$ cat src/rtl/adc_cfg_sched_if.sv
// Request/acknowledge and loader-drive bundle of the ADC configuration scheduler.
// The calibration side is the master; the scheduler is the slave.
interface adc_cfg_sched_if #(
    parameter int unsigned NCH = 3
) ();
    logic [NCH-1:0]   REQ;
    logic [6*NCH-1:0] REQ_GAIN;
    logic [9*NCH-1:0] REQ_OFFSET;
    logic [NCH-1:0]   ACK;
    logic             BUSY;
    logic [1:0]       CUR_CH;
    logic             ADC_ENABLE;
    logic [5:0]       ADC_GAIN;
    logic [8:0]       ADC_OFFSET;

    modport master (
        output REQ, REQ_GAIN, REQ_OFFSET,
        input  ACK, BUSY, CUR_CH, ADC_ENABLE, ADC_GAIN, ADC_OFFSET
    );

    modport slave (
        input  REQ, REQ_GAIN, REQ_OFFSET,
        output ACK, BUSY, CUR_CH, ADC_ENABLE, ADC_GAIN, ADC_OFFSET
    );
endinterface

$ cat src/rtl/adc_cfg_sched.sv
// Round-robin scheduler sharing one ADC configuration serial loader between NCH requesters.
// Each grant produces one loader frame: LOAD (1 cycle), SHIFT (SHIFT_LEN), GAP (GAP_LEN).
module adc_cfg_sched #(
    parameter int unsigned NCH       = 3,
    parameter int unsigned SHIFT_LEN = 52,
    parameter int unsigned GAP_LEN   = 4
) (
    input logic            CLK,
    input logic            RST,
    adc_cfg_sched_if.slave bus
);

    localparam int unsigned CntMax = (SHIFT_LEN > GAP_LEN) ? SHIFT_LEN : GAP_LEN;
    localparam int unsigned CntW   = $clog2(CntMax + 1);

    typedef enum logic [1:0] {StIdle, StLoad, StShift, StGap} state_e;

    state_e          state_q, state_d;
    logic [CntW-1:0] cnt_q, cnt_d;

    logic [NCH-1:0]  pend_q, pend_d;
    logic [5:0]      gain_st_q [NCH];
    logic [5:0]      gain_st_d [NCH];
    logic [8:0]      off_st_q  [NCH];
    logic [8:0]      off_st_d  [NCH];

    // Last granted channel; granted_q distinguishes "never granted" so the first search starts at 0
    logic [1:0]      ptr_q;
    logic            granted_q;

    logic            enable_q, busy_q;
    logic [5:0]      gain_q;
    logic [8:0]      offset_q;
    logic [1:0]      cur_ch_q;
    logic [NCH-1:0]  ack_q, ack_d;

    logic            grant_vld;
    logic [1:0]      grant_idx;
    logic            grant;

    // Round-robin search for the first pending channel after the last grant
    always_comb begin
        int unsigned start;
        int unsigned idx;
        grant_vld = 1'b0;
        grant_idx = '0;
        start     = granted_q ? ((int'(ptr_q) + 1) % NCH) : 0;
        for (int unsigned k = 0; k < NCH; k++) begin
            idx = (start + k) % NCH;
            if (!grant_vld && pend_q[idx]) begin
                grant_vld = 1'b1;
                grant_idx = 2'(idx);
            end
        end
    end

    assign grant = (state_q == StIdle) && grant_vld;

    // Frame sequencing and per-channel acknowledge generation
    always_comb begin
        state_d = state_q;
        cnt_d   = cnt_q;
        ack_d   = '0;
        unique case (state_q)
            StIdle: begin
                if (grant_vld) state_d = StLoad;
            end
            StLoad: begin
                state_d = StShift;
                cnt_d   = '0;
            end
            StShift: begin
                if (cnt_q == CntW'(SHIFT_LEN - 1)) begin
                    state_d = StGap;
                    cnt_d   = '0;
                end else begin
                    cnt_d = cnt_q + 1'b1;
                end
            end
            StGap: begin
                if (cnt_q == CntW'(GAP_LEN - 1)) state_d = StIdle;
                else                             cnt_d   = cnt_q + 1'b1;
            end
            default: state_d = StIdle;
        endcase
        // ACK lands on the last GAP cycle, so it is decided from the next-state values
        if (state_d == StGap && cnt_d == CntW'(GAP_LEN - 1)) ack_d[cur_ch_q] = 1'b1;
    end

    // Request capture; a request in its own grant cycle re-arms the flag with fresh values
    always_comb begin
        pend_d   = pend_q;
        gain_st_d = gain_st_q;
        off_st_d  = off_st_q;
        if (grant) pend_d[grant_idx] = 1'b0;
        for (int unsigned i = 0; i < NCH; i++) begin
            if (bus.REQ[i]) begin
                pend_d[i]    = 1'b1;
                gain_st_d[i] = bus.REQ_GAIN[6*i +: 6];
                off_st_d[i]  = bus.REQ_OFFSET[9*i +: 9];
            end
        end
    end

    // State, capture storage and registered outputs
    always_ff @(posedge CLK) begin
        if (RST) begin
            state_q   <= StIdle;
            cnt_q     <= '0;
            pend_q    <= '0;
            ptr_q     <= '0;
            granted_q <= 1'b0;
            enable_q  <= 1'b0;
            busy_q    <= 1'b0;
            gain_q    <= '0;
            offset_q  <= '0;
            cur_ch_q  <= '0;
            ack_q     <= '0;
            for (int unsigned i = 0; i < NCH; i++) begin
                gain_st_q[i] <= '0;
                off_st_q[i]  <= '0;
            end
        end else begin
            state_q   <= state_d;
            cnt_q     <= cnt_d;
            pend_q    <= pend_d;
            gain_st_q <= gain_st_d;
            off_st_q  <= off_st_d;
            enable_q  <= (state_d == StShift);
            busy_q    <= (state_d != StIdle);
            ack_q     <= ack_d;
            if (grant) begin
                gain_q    <= gain_st_q[grant_idx];
                offset_q  <= off_st_q[grant_idx];
                cur_ch_q  <= grant_idx;
                ptr_q     <= grant_idx;
                granted_q <= 1'b1;
            end
        end
    end

    assign bus.ACK        = ack_q;
    assign bus.BUSY       = busy_q;
    assign bus.CUR_CH     = cur_ch_q;
    assign bus.ADC_ENABLE = enable_q;
    assign bus.ADC_GAIN   = gain_q;
    assign bus.ADC_OFFSET = offset_q;

endmodule

$ cat src/flat_wrapper.sv
// flat-port wrapper written by rule: the top's interface ports become plain ports
module adc_cfg_sched_flat 
#(
    parameter int unsigned NCH       = 3,
    parameter int unsigned SHIFT_LEN = 52,
    parameter int unsigned GAP_LEN   = 4
)
  (CLK, RST, bus_REQ, bus_REQ_GAIN, bus_REQ_OFFSET, bus_ACK, bus_BUSY, bus_CUR_CH, bus_ADC_ENABLE, bus_ADC_GAIN, bus_ADC_OFFSET);
  adc_cfg_sched_if #(.NCH(NCH)) bus_i ();
  input logic CLK;
  input logic RST;
  input wire logic [$bits(bus_i.REQ)-1:0] bus_REQ;
  input wire logic [$bits(bus_i.REQ_GAIN)-1:0] bus_REQ_GAIN;
  input wire logic [$bits(bus_i.REQ_OFFSET)-1:0] bus_REQ_OFFSET;
  output wire logic [$bits(bus_i.ACK)-1:0] bus_ACK;
  output wire logic [$bits(bus_i.BUSY)-1:0] bus_BUSY;
  output wire logic [$bits(bus_i.CUR_CH)-1:0] bus_CUR_CH;
  output wire logic [$bits(bus_i.ADC_ENABLE)-1:0] bus_ADC_ENABLE;
  output wire logic [$bits(bus_i.ADC_GAIN)-1:0] bus_ADC_GAIN;
  output wire logic [$bits(bus_i.ADC_OFFSET)-1:0] bus_ADC_OFFSET;
  assign bus_i.REQ = bus_REQ;
  assign bus_i.REQ_GAIN = bus_REQ_GAIN;
  assign bus_i.REQ_OFFSET = bus_REQ_OFFSET;
  assign bus_ACK = bus_i.ACK;
  assign bus_BUSY = bus_i.BUSY;
  assign bus_CUR_CH = bus_i.CUR_CH;
  assign bus_ADC_ENABLE = bus_i.ADC_ENABLE;
  assign bus_ADC_GAIN = bus_i.ADC_GAIN;
  assign bus_ADC_OFFSET = bus_i.ADC_OFFSET;
  adc_cfg_sched #(.NCH(NCH), .SHIFT_LEN(SHIFT_LEN), .GAP_LEN(GAP_LEN)) u_core (.CLK(CLK), .RST(RST), .bus(bus_i));
endmodule
$ cat config.mk
export PLATFORM = asap7
export DESIGN_NAME = adc_cfg_sched_flat
export DESIGN_NICKNAME = d
export VERILOG_FILES = /design/src/rtl/adc_cfg_sched_if.sv /design/src/rtl/adc_cfg_sched.sv /design/src/flat_wrapper.sv
export SDC_FILE = /design/constraint.sdc
export NUM_CORES = 1
export LEC_CHECK = 0
export CAP_MARGIN = 10
export CORE_ASPECT_RATIO = 0.6
export CORE_UTILIZATION = 55
export CORNER = TC
export CTS_CLUSTER_DIAMETER = 20
export DETAILED_ROUTE_END_ITERATION = 7
export DONT_BUFFER_PORTS = 1
export PLACE_DENSITY = 0.84
export REMOVE_ABC_BUFFERS = 1
export SETUP_SLACK_MARGIN = 2.0
export SLEW_MARGIN = 20
export SYNTH_ARGS = -nofsm -noshare
export SYNTH_HDL_FRONTEND = slang
export SYNTH_SLANG_ARGS = --single-unit
$ cat constraint.sdc
# times in ps, capacitances in fF
create_clock -name CLK -period 320 [get_ports CLK]
set_input_delay 16 -clock CLK [delete_from_list [all_inputs] [get_ports CLK]]
set_output_delay 16 -clock CLK [all_outputs]
set_load 3 [all_outputs]
# Yosys cells after proc, flatten, opt, wreduce, memory -nomap -nowiden
# Cells that the tools add are included.
dict set report word_totals {
  reg_bits 79
  inputBits 50
  output_inout_bits 22
  elab_cells 94
}
dict set report op_classes {
  add_sub_neg 4
  n_div 4
  n_lt_le_gt_ge 8
  eq_ne 8
  muxes 34
  n_bitwise 4
  n_reduce_logical 14
}
# op n
set op_table {}
lappend op_table {{$mod 32x2->32 const B} 4}
lappend op_table {{$lt 32x3->1 const B} 3}
lappend op_table {{$add 32x1->32 const B} 1}
lappend op_table {{$add 32x2->32 const B} 1}
lappend op_table {{$mux 32} 1}
lappend op_table {{$mux 6} 4}
lappend op_table {{$bmux 9 s2} 1}
lappend op_table {{$mux 9} 2}
lappend op_table {{$pmux 6 s3} 1}
lappend op_table {{$bmux 6 s2} 1}
lappend op_table {{$eq 6x2->1 const B} 2}
lappend op_table {{$mux 2} 6}
lappend op_table {{$mux 1} 11}
lappend op_table {{$eq 2x2->1 const B} 4}
lappend op_table {{$pmux 2 s4} 1}
lappend op_table {{$reduce_bool 2->1} 4}
lappend op_table {{$add 6x1->6 const B} 1}
lappend op_table {{$bmux 1 s2} 3}
lappend op_table {{$eq 6x6->1 const B} 1}
lappend op_table {{$logic_and 1x1->1} 6}
lappend op_table {{$lt 2x3->1 const B} 2}
lappend op_table {{$demux 1 s2} 2}
lappend op_table {{$ge 2x1->1 const B} 2}
lappend op_table {{$add 2x1->3 const B} 1}
lappend op_table {{other kinds (10)} 11}

# Logic depth before layout (Yosys ltp)
# Gate-level depths: netlist of the first run.
dict set report depth {
  ltp_word 21
  ltp_mapped 8
  mapped_depth_nobuf 5
}

# Worst setup path after synthesis of the first run
# Ideal clock, no wire load.
dict set report synth_path {
  path_kind {flip-flop to flip-flop}
  start {register u_core.pend_q[0]}
  end {register u_core.offset_q[8], in the netlist u_core.bus.ADC_OFFSET[8]}
  setup_ps 19.8
  t_arrival_ps 251.6
  setup_slack_ps 48.6
  stages_incl_launch_ff 8
  path_buffers 2
  synth_period_minus_slack_ps 271.4
  path_cell_list {DFFHQNx1 > AND3x1 > OR2x2 > BUFx6f > OR3x2 > BUFx6f > OA22x2 > OAI22x1}
}
dict set report synth_between {
  elab_chain_len 13
  elab_cells_between_ends 21
  classes_between {mux (15); bitwise (1); reduce/logical (5)}
}
# item line
set synth_rtl {}
lappend synth_rtl {{start: declaration} adc_cfg_sched.sv:21} ;# logic [NCH-1:0] pend_q, pend_d;
lappend synth_rtl {{start signal: assignment} adc_cfg_sched.sv:126} ;# pend_q <= pend_d;
lappend synth_rtl {{$bmux 1 s2} adc_cfg_sched.sv:50} ;# if (!grant_vld && pend_q[idx]) begin
lappend synth_rtl {{$mux 1 (not written as such)} adc_cfg_sched.sv:50}
lappend synth_rtl {{$mux 1} adc_cfg_sched.sv:50}
lappend synth_rtl {{$logic_not 1->1} adc_cfg_sched.sv:50}
lappend synth_rtl {{$logic_and 1x1->1} adc_cfg_sched.sv:50}
lappend synth_rtl {{$mux 1} adc_cfg_sched.sv:50}
lappend synth_rtl {{$logic_not 1->1} adc_cfg_sched.sv:50}
lappend synth_rtl {{$logic_and 1x1->1} adc_cfg_sched.sv:50}
lappend synth_rtl {{$mux 2} adc_cfg_sched.sv:50}
lappend synth_rtl {{$not 2->3 (not written as such)} adc_cfg_sched.sv:134} ;# offset_q <= off_st_q[grant_idx];
lappend synth_rtl {{$bmux 9 s2} adc_cfg_sched.sv:134}
lappend synth_rtl {{$mux 9 (not written as such) (2 in series)} adc_cfg_sched.sv:134}
lappend synth_rtl {{end signal: assignment} adc_cfg_sched.sv:134}
lappend synth_rtl {{end: declaration} adc_cfg_sched.sv:33} ;# logic [8:0] offset_q;
# Parallel ways exist; a longest one is shown, timed or not. The select of a mux whose other input is x is not followed.
# A chain may end at the register's enable or synchronous reset.

# Worst setup path after layout of the first run
dict set report layout_path {
  start {register u_core.state_q[1]}
  end {register u_core.offset_q[0], in the netlist u_core.bus.ADC_OFFSET[0]}
}
dict set report layout_between {
  elab_chain_len 2
}
# item line
set layout_rtl {}
lappend layout_rtl {{start: declaration} adc_cfg_sched.sv:18} ;# state_e state_q, state_d;
lappend layout_rtl {{start signal: assignment} adc_cfg_sched.sv:108} ;# state_q <= StIdle;
lappend layout_rtl {{start signal: assignment} adc_cfg_sched.sv:124} ;# state_q <= state_d;
lappend layout_rtl {{$logic_not 2->1} adc_cfg_sched.sv:57} ;# assign grant = (state_q == StIdle) && grant_vld;
lappend layout_rtl {{$logic_and 1x1->1} adc_cfg_sched.sv:57}
# No other way between the ends.

==> impl_metrics.csv, run 1 <==
group,metric,value,unit
synth,synth_area_leaders,"DFFHQNx1 44%, OA211x2 10%, NAND2x1 9.4%",
synth,syn_inst,379,
status,status,"finished, final reports clean",
setup_path,critical_path_arrival,355,ps
setup_path,timing.rr.end,"u_core.bus.ADC_OFFSET[0]$_SDFFE_PP0P_",
final_layout,layout-drive-gt1-share,51.74,%
cts,h-tree-depth,3,
cts,clk_latency,65,ps
routing,drt_iter0_markers,121,
power_and_ir_drop,p_sw_share,29.39,%
global_route,first_global_vias,3611,
setup_path,crit_path_end_kind,"flop",
sta,min_period,308.7,ps
synth,synth-seq-cells,79,
hold_path,holdPathStages,4,
setup_path,reg2reg_from,"u_core.state_q[1]$_SDFF_PP0_",
global_route,grt_util_m4,4.293,%
sta,slew_violations,0,
routing,dr.pass1.iters,4,
sta,finalSetupViolCount,0,
final_layout,layout_commonest_cell,"BUFx2",
setup_path,worst-setup-path-type,"reg2reg",
power_and_ir_drop,power_frac_comb,22.6,%
power_and_ir_drop,pwr-share-seq,49.8,%
cts,cts.path.max_buffers,2,
synth,synth_top_cell_by_area,"DFFHQNx1",
power_and_ir_drop,p_clk_share,27.6,%
sta,setup_tns,0,ps
sta,hold_viol,0,
floorplanning,row_count,27,
global_route,use_m3,17.21,%
floorplanning,fp.dieW,14.67,um
synth,synth_top_area_share,43.50,%
setup_path,crit_path_max_fanout,17,
routing,wl_per_cell,2.121,um
global_route,grt.overflow.total,0,
global_route,grt_first_pass_wirelength,1.738,mm
cts,cts_tree,"built",
routing,ant_nets,0,
final_layout,final_cell_mix,"142 x BUFx2, 79 x DFFHQNx1, 57 x NAND2x1, 47 x OA211x2, 35 x INVx1",
cts,clk_pin_slew_worst_paths,24,ps
sta,period_share,96.46,%
sta,max_freq,3.240,GHz
setup_path,worstSetupStartpointType,"flop",
power_and_ir_drop,vdd_drop_max,3.694,mV
cts,cts_buffers,9,
global_route,grt_max_degree,32,
routing,routed_via_density,7.372,
cts,post_cts_resized,0,
routing,wirelength,1.213,mm
sta,clock_skew,4.289,ps
floorplanning,die_h,9.600,um
global_route,grtUsagem2,24.19,%
synth,yosysWarnings,1,
synth,synth_flop_cell,"DFFHQNx1",
floorplanning,dieArea,140.8,sq um
setup_path,reg2reg_depth,5,
routing,post-route-drc-count,0,
synth,yosysSeqAreaShare,43.50,%
power_and_ir_drop,powerDensity,10490,mW/mm^2
global_route,grt-busiest-layer,"M2",
cts,clock_sink_count,79,
flow_run,cap_violations,0,
final_layout,fill_cells,354,
place,globalplace.congestion,0.5612,
setup_path,critPathRequiredTime,366,ps
cts,cts-root-buf,"BUFx4",
global_route,grt_usage,9.927,%
final_layout,multi_input_area,26.01,sq um
hold_path,min_to,"u_core.pend_q[2]$_SDFFE_PP0P_",
routing,num_vias,4217,
final_layout,regArea,23.04,sq um
setup_path,reg2reg_slack,11,ps
sta,slew_headroom,51.15,%
floorplanning,initial_core_util,57.49,%
synth,ys_types,33,
sta,tightest_slew,156.3,ps
place,dp_hpwl,733.8,um
place,placed_cells,415,
sta,rsz0062_at_grt,"no",
power_and_ir_drop,p_sw,200.7,uW
power_and_ir_drop,p_leak,54.07,nW
synth,avgSynthCellArea,0.1397,sq um
hold_path,worstHoldStart,"bus_REQ[2]",
final_layout,fin_nets,563,
floorplanning,ios,72,
synth,async_reset_ff_share,0,%
final_layout,final_cells,572,
hold_path,hp-class,"in2reg",
synth,syn_area,52.96,sq um
place,port_buffers,0,
final_layout,syn_to_final_growth,22.91,%
final_layout,antennaDiodeCount,0,
floorplanning,fp.coreArea,92.12,sq um
power_and_ir_drop,p_int,482.0,uW
critical path: stages, from the launching register on:
cell      delay [ps]
DFFHQNx1          95
NAND2x1           36
OR2x2             43
OR3x2             60
OA22x2            37
OAI22x1           14
metal layers:
metal / vias to the layer above / wire length, um / part of all wire (%)
M7: - / 0 / 0
M2: 2206 / 433 / 36
M1: 1603 / - / -
M3: 351 / 548 / 45
M5: 0 / 46 / 3.8
M6: 0 / 0 / 0
M4: 57 / 185 / 15
area by class of cell:
type,instances,share of cell area (%)
flip-flops and latches,79,35.39
clock inverters,4,0.4928
multi-input cells,236,39.96
well taps,54,2.419
repair buffers,151,17.14
clock buffers,12,2.151
inverters,36,2.442
how the worst max path moves through the flow:
stage / cells past startpoint / slack [ps] / startpoint / endpoint
2_1_floorplan: 4 / 7 / u_core.state_q[1]$_SDFF_PP0_ / u_core.bus.ADC_GAIN[0]$_SDFFE_PP0P_
3_3_place_gp: 5 / 30 / u_core.state_q[1]$_SDFF_PP0_ / u_core.bus.ADC_OFFSET[8]$_SDFFE_PP0P_
3_5_place_dp: 5 / 22 / u_core.state_q[1]$_SDFF_PP0_ / u_core.bus.ADC_OFFSET[3]$_SDFFE_PP0P_
4_1_cts: 6 / 16 / u_core.state_q[1]$_SDFF_PP0_ / u_core.pend_q[2]$_SDFFE_PP0P_
5_1_grt: 5 / 8 / u_core.state_q[1]$_SDFF_PP0_ / u_core.bus.ADC_GAIN[0]$_SDFFE_PP0P_
6_report: 5 / 11 / u_core.state_q[1]$_SDFF_PP0_ / u_core.bus.ADC_OFFSET[0]$_SDFFE_PP0P_
through the flow:
stage               total power, mW  cell area (sq um)  util [%]  hold slack, ps  worst slack [ps]
floorplan                    0.4497              50.64         -           10.71             7.035
global placement             0.4658              53.09     57.63           18.30             30.26
detailed placement           0.4680              53.09     57.63           18.51             21.72
CTS                          0.6697              62.17     67.49          -3.185             15.56
global route                 0.6984              65.09     70.66           1.521             8.042
finish                       0.6827              65.09     70.66           4.309             11.32
cells in the mapped netlist, types with 4 or more instances:
cell,number
OR3x1,4
NOR2x1,7
OR2x2,7
OA22x2,16
AO21x1,10
AND2x2,19
DFFHQNx1,79
OA21x2,6
OAI22x1,15
INVx1,35
NAND2x1,57
AND5x1,4
BUFx2,23
AO22x1,15
OA211x2,47
AOI21x1,6
flip-flops by register name, summed over array words and instances (netlist names):
| register | count |
|---|---|
| u_core.state_q | 2 |
| u_core.gain_st_q | 18 |
| u_core.bus.ADC_ENABLE | 1 |
| u_core.bus.ACK | 3 |
| u_core.cnt_q | 6 |
| u_core.bus.BUSY | 1 |
| u_core.bus.ADC_OFFSET | 9 |
| u_core.pend_q | 3 |
| u_core.off_st_q | 27 |
| u_core.granted_q | 1 |
| u_core.bus.ADC_GAIN | 6 |
| u_core.ptr_q | 2 |
timing repair:
action	in CTS	in global routing
setup buffers	0	0
endpoints found under the hold margin	73	40
hold buffers	101	40
power groups by stage:
stage | sequential (mW) | clock (mW) | combinational (mW)
floorplan | 0.348 | 0 | 0.102
global placement | 0.351 | 0 | 0.115
detailed placement | 0.351 | 0 | 0.117
CTS | 0.339 | 0.187 | 0.143
global route | 0.341 | 0.198 | 0.160
finish | 0.340 | 0.188 | 0.154
logic make-up (layout without fill, tap and decap cells):
group	Yosys count	after routing	share of synthesized area [%]
DFF	79	79	43.50
and+or+nand+nor	111	111	19.16
AOI/OAI and AO/OA	123	123	29.35
buffers and inverters	64	203	7.379
xor gates and xnor gates	2	2	0.6057
(Power assumes the default switching activity.)
==> inputs of run 2 (changes only) <==
Settings changed: SETUP_SLACK_MARGIN 2.0 to 30.0.
Clock period 320 ps to 290 ps, I/O delays scaled along.
==> run 2 against run 1 <==
Setup slack better by 12 ps. Clock-buffer cell count increased by 2. Non-clock buffer count rose by 28. Global-route usage rose by 0.55 points. Register-to-register slack better by 12 ps. First-iteration DRC count is 30% lower. Critical path depth up 1. Wire length increased by 9.9%. Hold slack got worse by 0.43 ps.
==> impl_metrics.csv, run 2 (same netlist as run 1, synthesis figures left out) <==
group,metric,value,unit
setup_path,worstSetupStartpointType,"flop",
cts,h-tree-depth,3,
sta,hold_ws,3.877,ps
floorplanning,initial_core_util,57.49,%
final_layout,fill_cells,358,
setup_path,crit_path_end_kind,"flop",
setup_path,worst-setup-path-type,"reg2reg",
setup_path,reg2reg_depth,6,
setup_path,crit_path_max_fanout,12,
global_route,grt.overflow.total,0,
floorplanning,fp.coreArea,92.12,sq um
cts,clk_latency,65,ps
routing,dr.pass1.iters,4,
sta,tightest_slew,153.2,ps
sta,min_period,266.4,ps
global_route,grt_first_pass_wirelength,1.829,mm
global_route,grt_usage,10.47,%
place,port_buffers,0,
hold_path,hp-class,"in2reg",
final_layout,largest_reg_flops,27,
cts,cts.path.max_buffers,2,
power_and_ir_drop,p_leak,59.39,nW
power_and_ir_drop,vdd_drop_max,3.723,mV
setup_path,cp-endpoint,"u_core.bus.ADC_GAIN[1]$_SDFFE_PP0P_",
final_layout,largest-register,"u_core.off_st_q",
routing,routed_via_density,7.258,
final_layout,antennaDiodeCount,0,
cts,clock_sink_count,79,
sta,slew_headroom,52.13,%
setup_path,reg2reg_from,"u_core.ptr_q[1]$_SDFFE_PP0P_",
sta,rsz0062_at_grt,"yes",
final_layout,multi_input_area,26.13,sq um
power_and_ir_drop,powerDensity,12020,mW/mm^2
global_route,first_global_vias,3702,
global_route,grt-busiest-layer,"M2",
sta,clock_skew,4.192,ps
place,dp_hpwl,740.7,um
sta,max_freq,3.754,GHz
place,globalplace.congestion,0.5789,
final_layout,fin_util,74.01,%
routing,wl_per_cell,2.218,um
routing,num_vias,4362,
power_and_ir_drop,finalPower,819.4,uW
cts,cts-root-buf,"BUFx4",
global_route,grtUsagem2,24.90,%
final_layout,syn_to_final_growth,28.74,%
routing,drt_iter0_markers,85,
setup_path,critical_path_arrival,315,ps
cts,clk_pin_slew_worst_paths,25,ps
status,status,"finished, final reports clean",
sta,period_share,91.86,%
final_layout,final_cell_mix,"152 x BUFx2, 75 x DFFHQNx1, 57 x NAND2x1, 47 x OA211x2, 35 x INVx1",
cts,cts_buffers,9,
floorplanning,fp.dieW,14.67,um
floorplanning,die_h,9.600,um
sta,hold_viol,0,
final_layout,layout-drive-gt1-share,55.21,%
hold_path,worstHoldStart,"bus_REQ[2]",
final_layout,fin_nets,592,
final_layout,regArea,23.09,sq um
routing,ant_nets,0,
setup_path,setup.worst_path.start,"u_core.ptr_q[1]$_SDFFE_PP0P_",
global_route,grt_util_m4,4.521,%
sta,setup_tns,0,ps
global_route,use_m3,18.45,%
global_route,grt_max_degree,37,
floorplanning,dieArea,140.8,sq um
setup_path,critPathRequiredTime,338,ps
final_layout,layout_commonest_cell,"BUFx2",
sta,finalSetupViolCount,0,
floorplanning,row_count,27,
hold_path,holdPathStages,4,
setup_path,timing.rr.end,"u_core.bus.ADC_GAIN[1]$_SDFFE_PP0P_",
routing,wirelength,1.333,mm
routing,post-route-drc-count,0,
cts,cts_tree,"built",
setup_path,reg2reg_slack,24,ps
flow_run,cap_violations,0,
sta,slew_violations,0,
floorplanning,ios,72,
[run 2: changes by cell type in the layout (fill, tap and decap cells not counted), moves of 2 or more]
cell | previous run | this run
BUFx3 | 10 | 26
BUFx2 | 142 | 152
DFFHQNx1 | 79 | 75
DFFHQNx2 | 0 | 4
BUFx6f | 0 | 2
INVx3 | 3 | 1
[run 2: worst min path at each step]
stage / slack [ps] / endpoint
floorplan: 9 / u_core.cnt_q[0]$_SDFF_PP0_
global placement: 16 / u_core.granted_q$_SDFFE_PP0P_
detailed placement: 16 / u_core.granted_q$_SDFFE_PP0P_
CTS: -55 / u_core.ptr_q[1]$_SDFFE_PP0P_
global route: 0.5 / u_core.pend_q[2]$_SDFFE_PP0P_
finish: 4 / u_core.pend_q[2]$_SDFFE_PP0P_
[run 2: routing by layer]
| metal | routed length [um] | part of all wire, % |
|---|---|---|
| M2 | 450 | 34 |
| M3 | 618 | 46 |
| M4 | 212 | 16 |
| M5 | 46 | 3.5 |
| M6 | 0 | 0 |
| M7 | 4 | 0.30 |
[run 2: repair_timing]
item | 4_1_cts | 5_1_grt
pin swaps | 5 | 3
hold buffers | 101 | 50
resized for setup | 4 | 2
endpoints found under the hold margin | 76 | 72
setup buffers | 9 | 1
cloned | 1 | 0
setup endpoints to repair | 18 | 15
[run 2: metrics by stage]
stage	area, sq um	worst slack, ps	std cells
6_report	68.18	23.62	601
5_1_grt	68.18	20.38	601
4_1_cts	64.41	28.94	550
3_5_place_dp	53.84	16.24	423
3_3_place_gp	53.84	17.61	423
2_1_floorplan	50.64	-22.96	351
[run 2: critical path: stages (launching register included)]
cell      delay [ps]
DFFHQNx1          85
INVx2             17
AO21x1            29
AO221x1           35
BUFx3             29
AO22x1            37
OAI22x1           16
[run 2: where the power goes]
group	internal (mW)	switching, mW
registers	0.353	0.0202
clock network	0.140	0.118
logic	0.0955	0.0927
total	0.588	0.231
[run 2: layout make-up]
cell class | count | area share (%)
tap | 54 | 2.310
clock buffer | 14 | 2.994
multi-input combinational | 237 | 38.32
inverter | 36 | 2.331
timing repair buffer | 179 | 19.91
clock inverter | 2 | 0.2566
sequential | 79 | 33.88
==> inputs of run 3 (changes only) <==
Settings changed: REMOVE_ABC_BUFFERS 1 to default.
==> run 3 against run 2 <==
Combinational power about the same. Clock skew grew 0.072 ps. Fmax up 0.19%. Core utilization is 0.33 points higher. Clock power down 10%. Design area rose by 0.45%. Final cell count is 1.3% higher. First-iteration DRC count is 1.2% lower. Total power fell by 3.3%. Hold slack better by 0.56 ps. Via count down 0.50%. Sequential share of layout area is 0.15 points lower. Critical endpoint is now u_core.bus.ACK[2]$_SDFF_PP0_. Largest power group unchanged. Highest routed layer is now M5.
==> impl_metrics.csv, run 3 (same netlist as run 1, synthesis figures left out) <==
group,metric,value,unit
sta,slew_headroom,54.14,%
place,dp_hpwl,754.1,um
place,port_buffers,0,
cts,clk_pin_slew_worst_paths,24,ps
cts,cts.path.max_buffers,2,
sta,hold_viol,0,
global_route,grt_max_degree,32,
global_route,grt_first_pass_wirelength,1.806,mm
power_and_ir_drop,p_leak,59.96,nW
final_layout,syn_to_final_growth,29.32,%
sta,clock_skew,4.264,ps
sta,finalSetupViolCount,0,
setup_path,critPathRequiredTime,340,ps
global_route,first_global_vias,3666,
floorplanning,ios,72,
setup_path,worst-setup-path-type,"reg2reg",
setup_path,crit_path_max_fanout,7,
place,placed_cell_area,53.64,sq um
sta,max_freq,3.761,GHz
cts,cts_buffers,9,
final_layout,antennaDiodeCount,0,
sta,setup_slack,24.12,ps
power_and_ir_drop,vdd_drop_max,3.930,mV
routing,ant_nets,0,
place,placed_cells,421,
cts,clk_latency,64,ps
floorplanning,row_count,27,
floorplanning,fp.dieW,14.67,um
power_and_ir_drop,finalPower,792.1,uW
floorplanning,dieArea,140.8,sq um
power_and_ir_drop,powerDensity,11570,mW/mm^2
routing,post-route-drc-count,0,
setup_path,worstSetupStartpointType,"flop",
routing,num_vias,4340,
setup_path,critical_path_arrival,316,ps
final_layout,layout_commonest_cell,"BUFx2",
final_layout,largest_reg_flops,27,
sta,slew_violations,0,
final_layout,final_area,68.48,sq um
sta,rsz0062_at_grt,"yes",
flow_run,cap_violations,0,
final_layout,fin_util,74.34,%
sta,min_period,265.9,ps
global_route,grt.overflow.total,0,
final_layout,fin_nets,600,
cts,h-tree-depth,3,
routing,routed_via_density,7.126,
global_route,grt_usage,10.35,%
hold_path,worstHoldStart,"bus_REQ[0]",
hold_path,holdPathStages,3,
routing,wirelength,1.268,mm
final_layout,final_cell_mix,"156 x BUFx2, 75 x DFFHQNx1, 57 x NAND2x1, 47 x OA211x2",
final_layout,largest-register,"u_core.off_st_q",
cts,cts_tree,"built",
final_layout,layout-drive-gt1-share,55.86,%
floorplanning,initial_core_util,57.49,%
routing,drt_iter0_markers,84,
sta,setup_tns,0,ps
synth,syn_nets,429,
sta,hold_ws,4.440,ps
sta,tightest_slew,146.8,ps
place,globalplace.congestion,0.5806,
final_layout,final_cells,609,
floorplanning,fp.coreArea,92.12,sq um
cts,cts-root-buf,"BUFx4",
status,status,"finished, final reports clean",
floorplanning,die_h,9.600,um
cts,clock_sink_count,79,
sta,period_share,91.68,%
setup_path,crit_path_end_kind,"flop",
setup_path,reg2reg_from,"u_core.state_q[1]$_SDFF_PP0_",
setup_path,reg2reg_depth,5,
routing,dr.pass1.iters,4,
setup_path,setup.worst_path.start,"u_core.state_q[1]$_SDFF_PP0_",
hold_path,hp-class,"in2reg",
routing,wl_per_cell,2.082,um
place,post-place-ws,13.32,ps
run 3: cell count changes in the layout (fill, tap and decap cells not counted):
cell,previous run,this run
INVx5,1,0
OR3x2,2,1
INVx1,35,34
BUFx6f,2,0
OR3x1,4,5
BUFx10,3,1
BUFx2,152,156
INVx2,1,2
BUFx4f,0,1
BUFx3,26,34
run 3: area by class of cell:
type,count,area (sq um)
Multi-Input combinational cell,237,26.11
Fill cell,373,23.63
Sequential cell,79,23.09
Timing Repair Buffer,187,14.13
Clock buffer,15,1.895
Inverter,36,1.604
Tap cell,54,1.575
Clock inverter,1,0.07290
run 3: per-layer routing:
layer  up-vias  routed length, um  GRT usage (%)
M5           0                 30          2.693
M4          38                200          5.289
M3         335                570          18.10
M2        2288                465          24.77
M7           -                  0              0
M1        1679                  -              -
M6           0                  0              0
run 3: worst max-delay path, stage by stage (launching register included):
cell and delay, ps:
DFFHQNx2 80, BUFx3 29, OR3x1 29, OR3x1 41, NAND3x1 28, AND5x1 45
run 3: worst paths after layout:
path / end / slack (ps)
max: u_core.bus.ACK[2]$_SDFF_PP0_ / 24
max reg2reg: u_core.bus.ACK[2]$_SDFF_PP0_ / 24
min reg2reg: u_core.bus.ADC_OFFSET[7]$_SDFFE_PP0P_ / 66
min: u_core.pend_q[0]$_SDFFE_PP0P_ / 4
run 3: repair_timing:
action	in CTS	in global routing
gates cloned	0	1
endpoints found under the setup margin	19	18
setup buffers	10	8
pin swaps	3	8
hold buffers	102	51
hold endpoints to repair	72	71
gates resized for setup	3	1
run 3: power by group:
part           internal, mW  total (mW)  switching [mW]
combinational        0.0968       0.188          0.0908
sequential            0.353       0.373          0.0204
clock                 0.122       0.231           0.109
total                 0.572       0.792           0.220
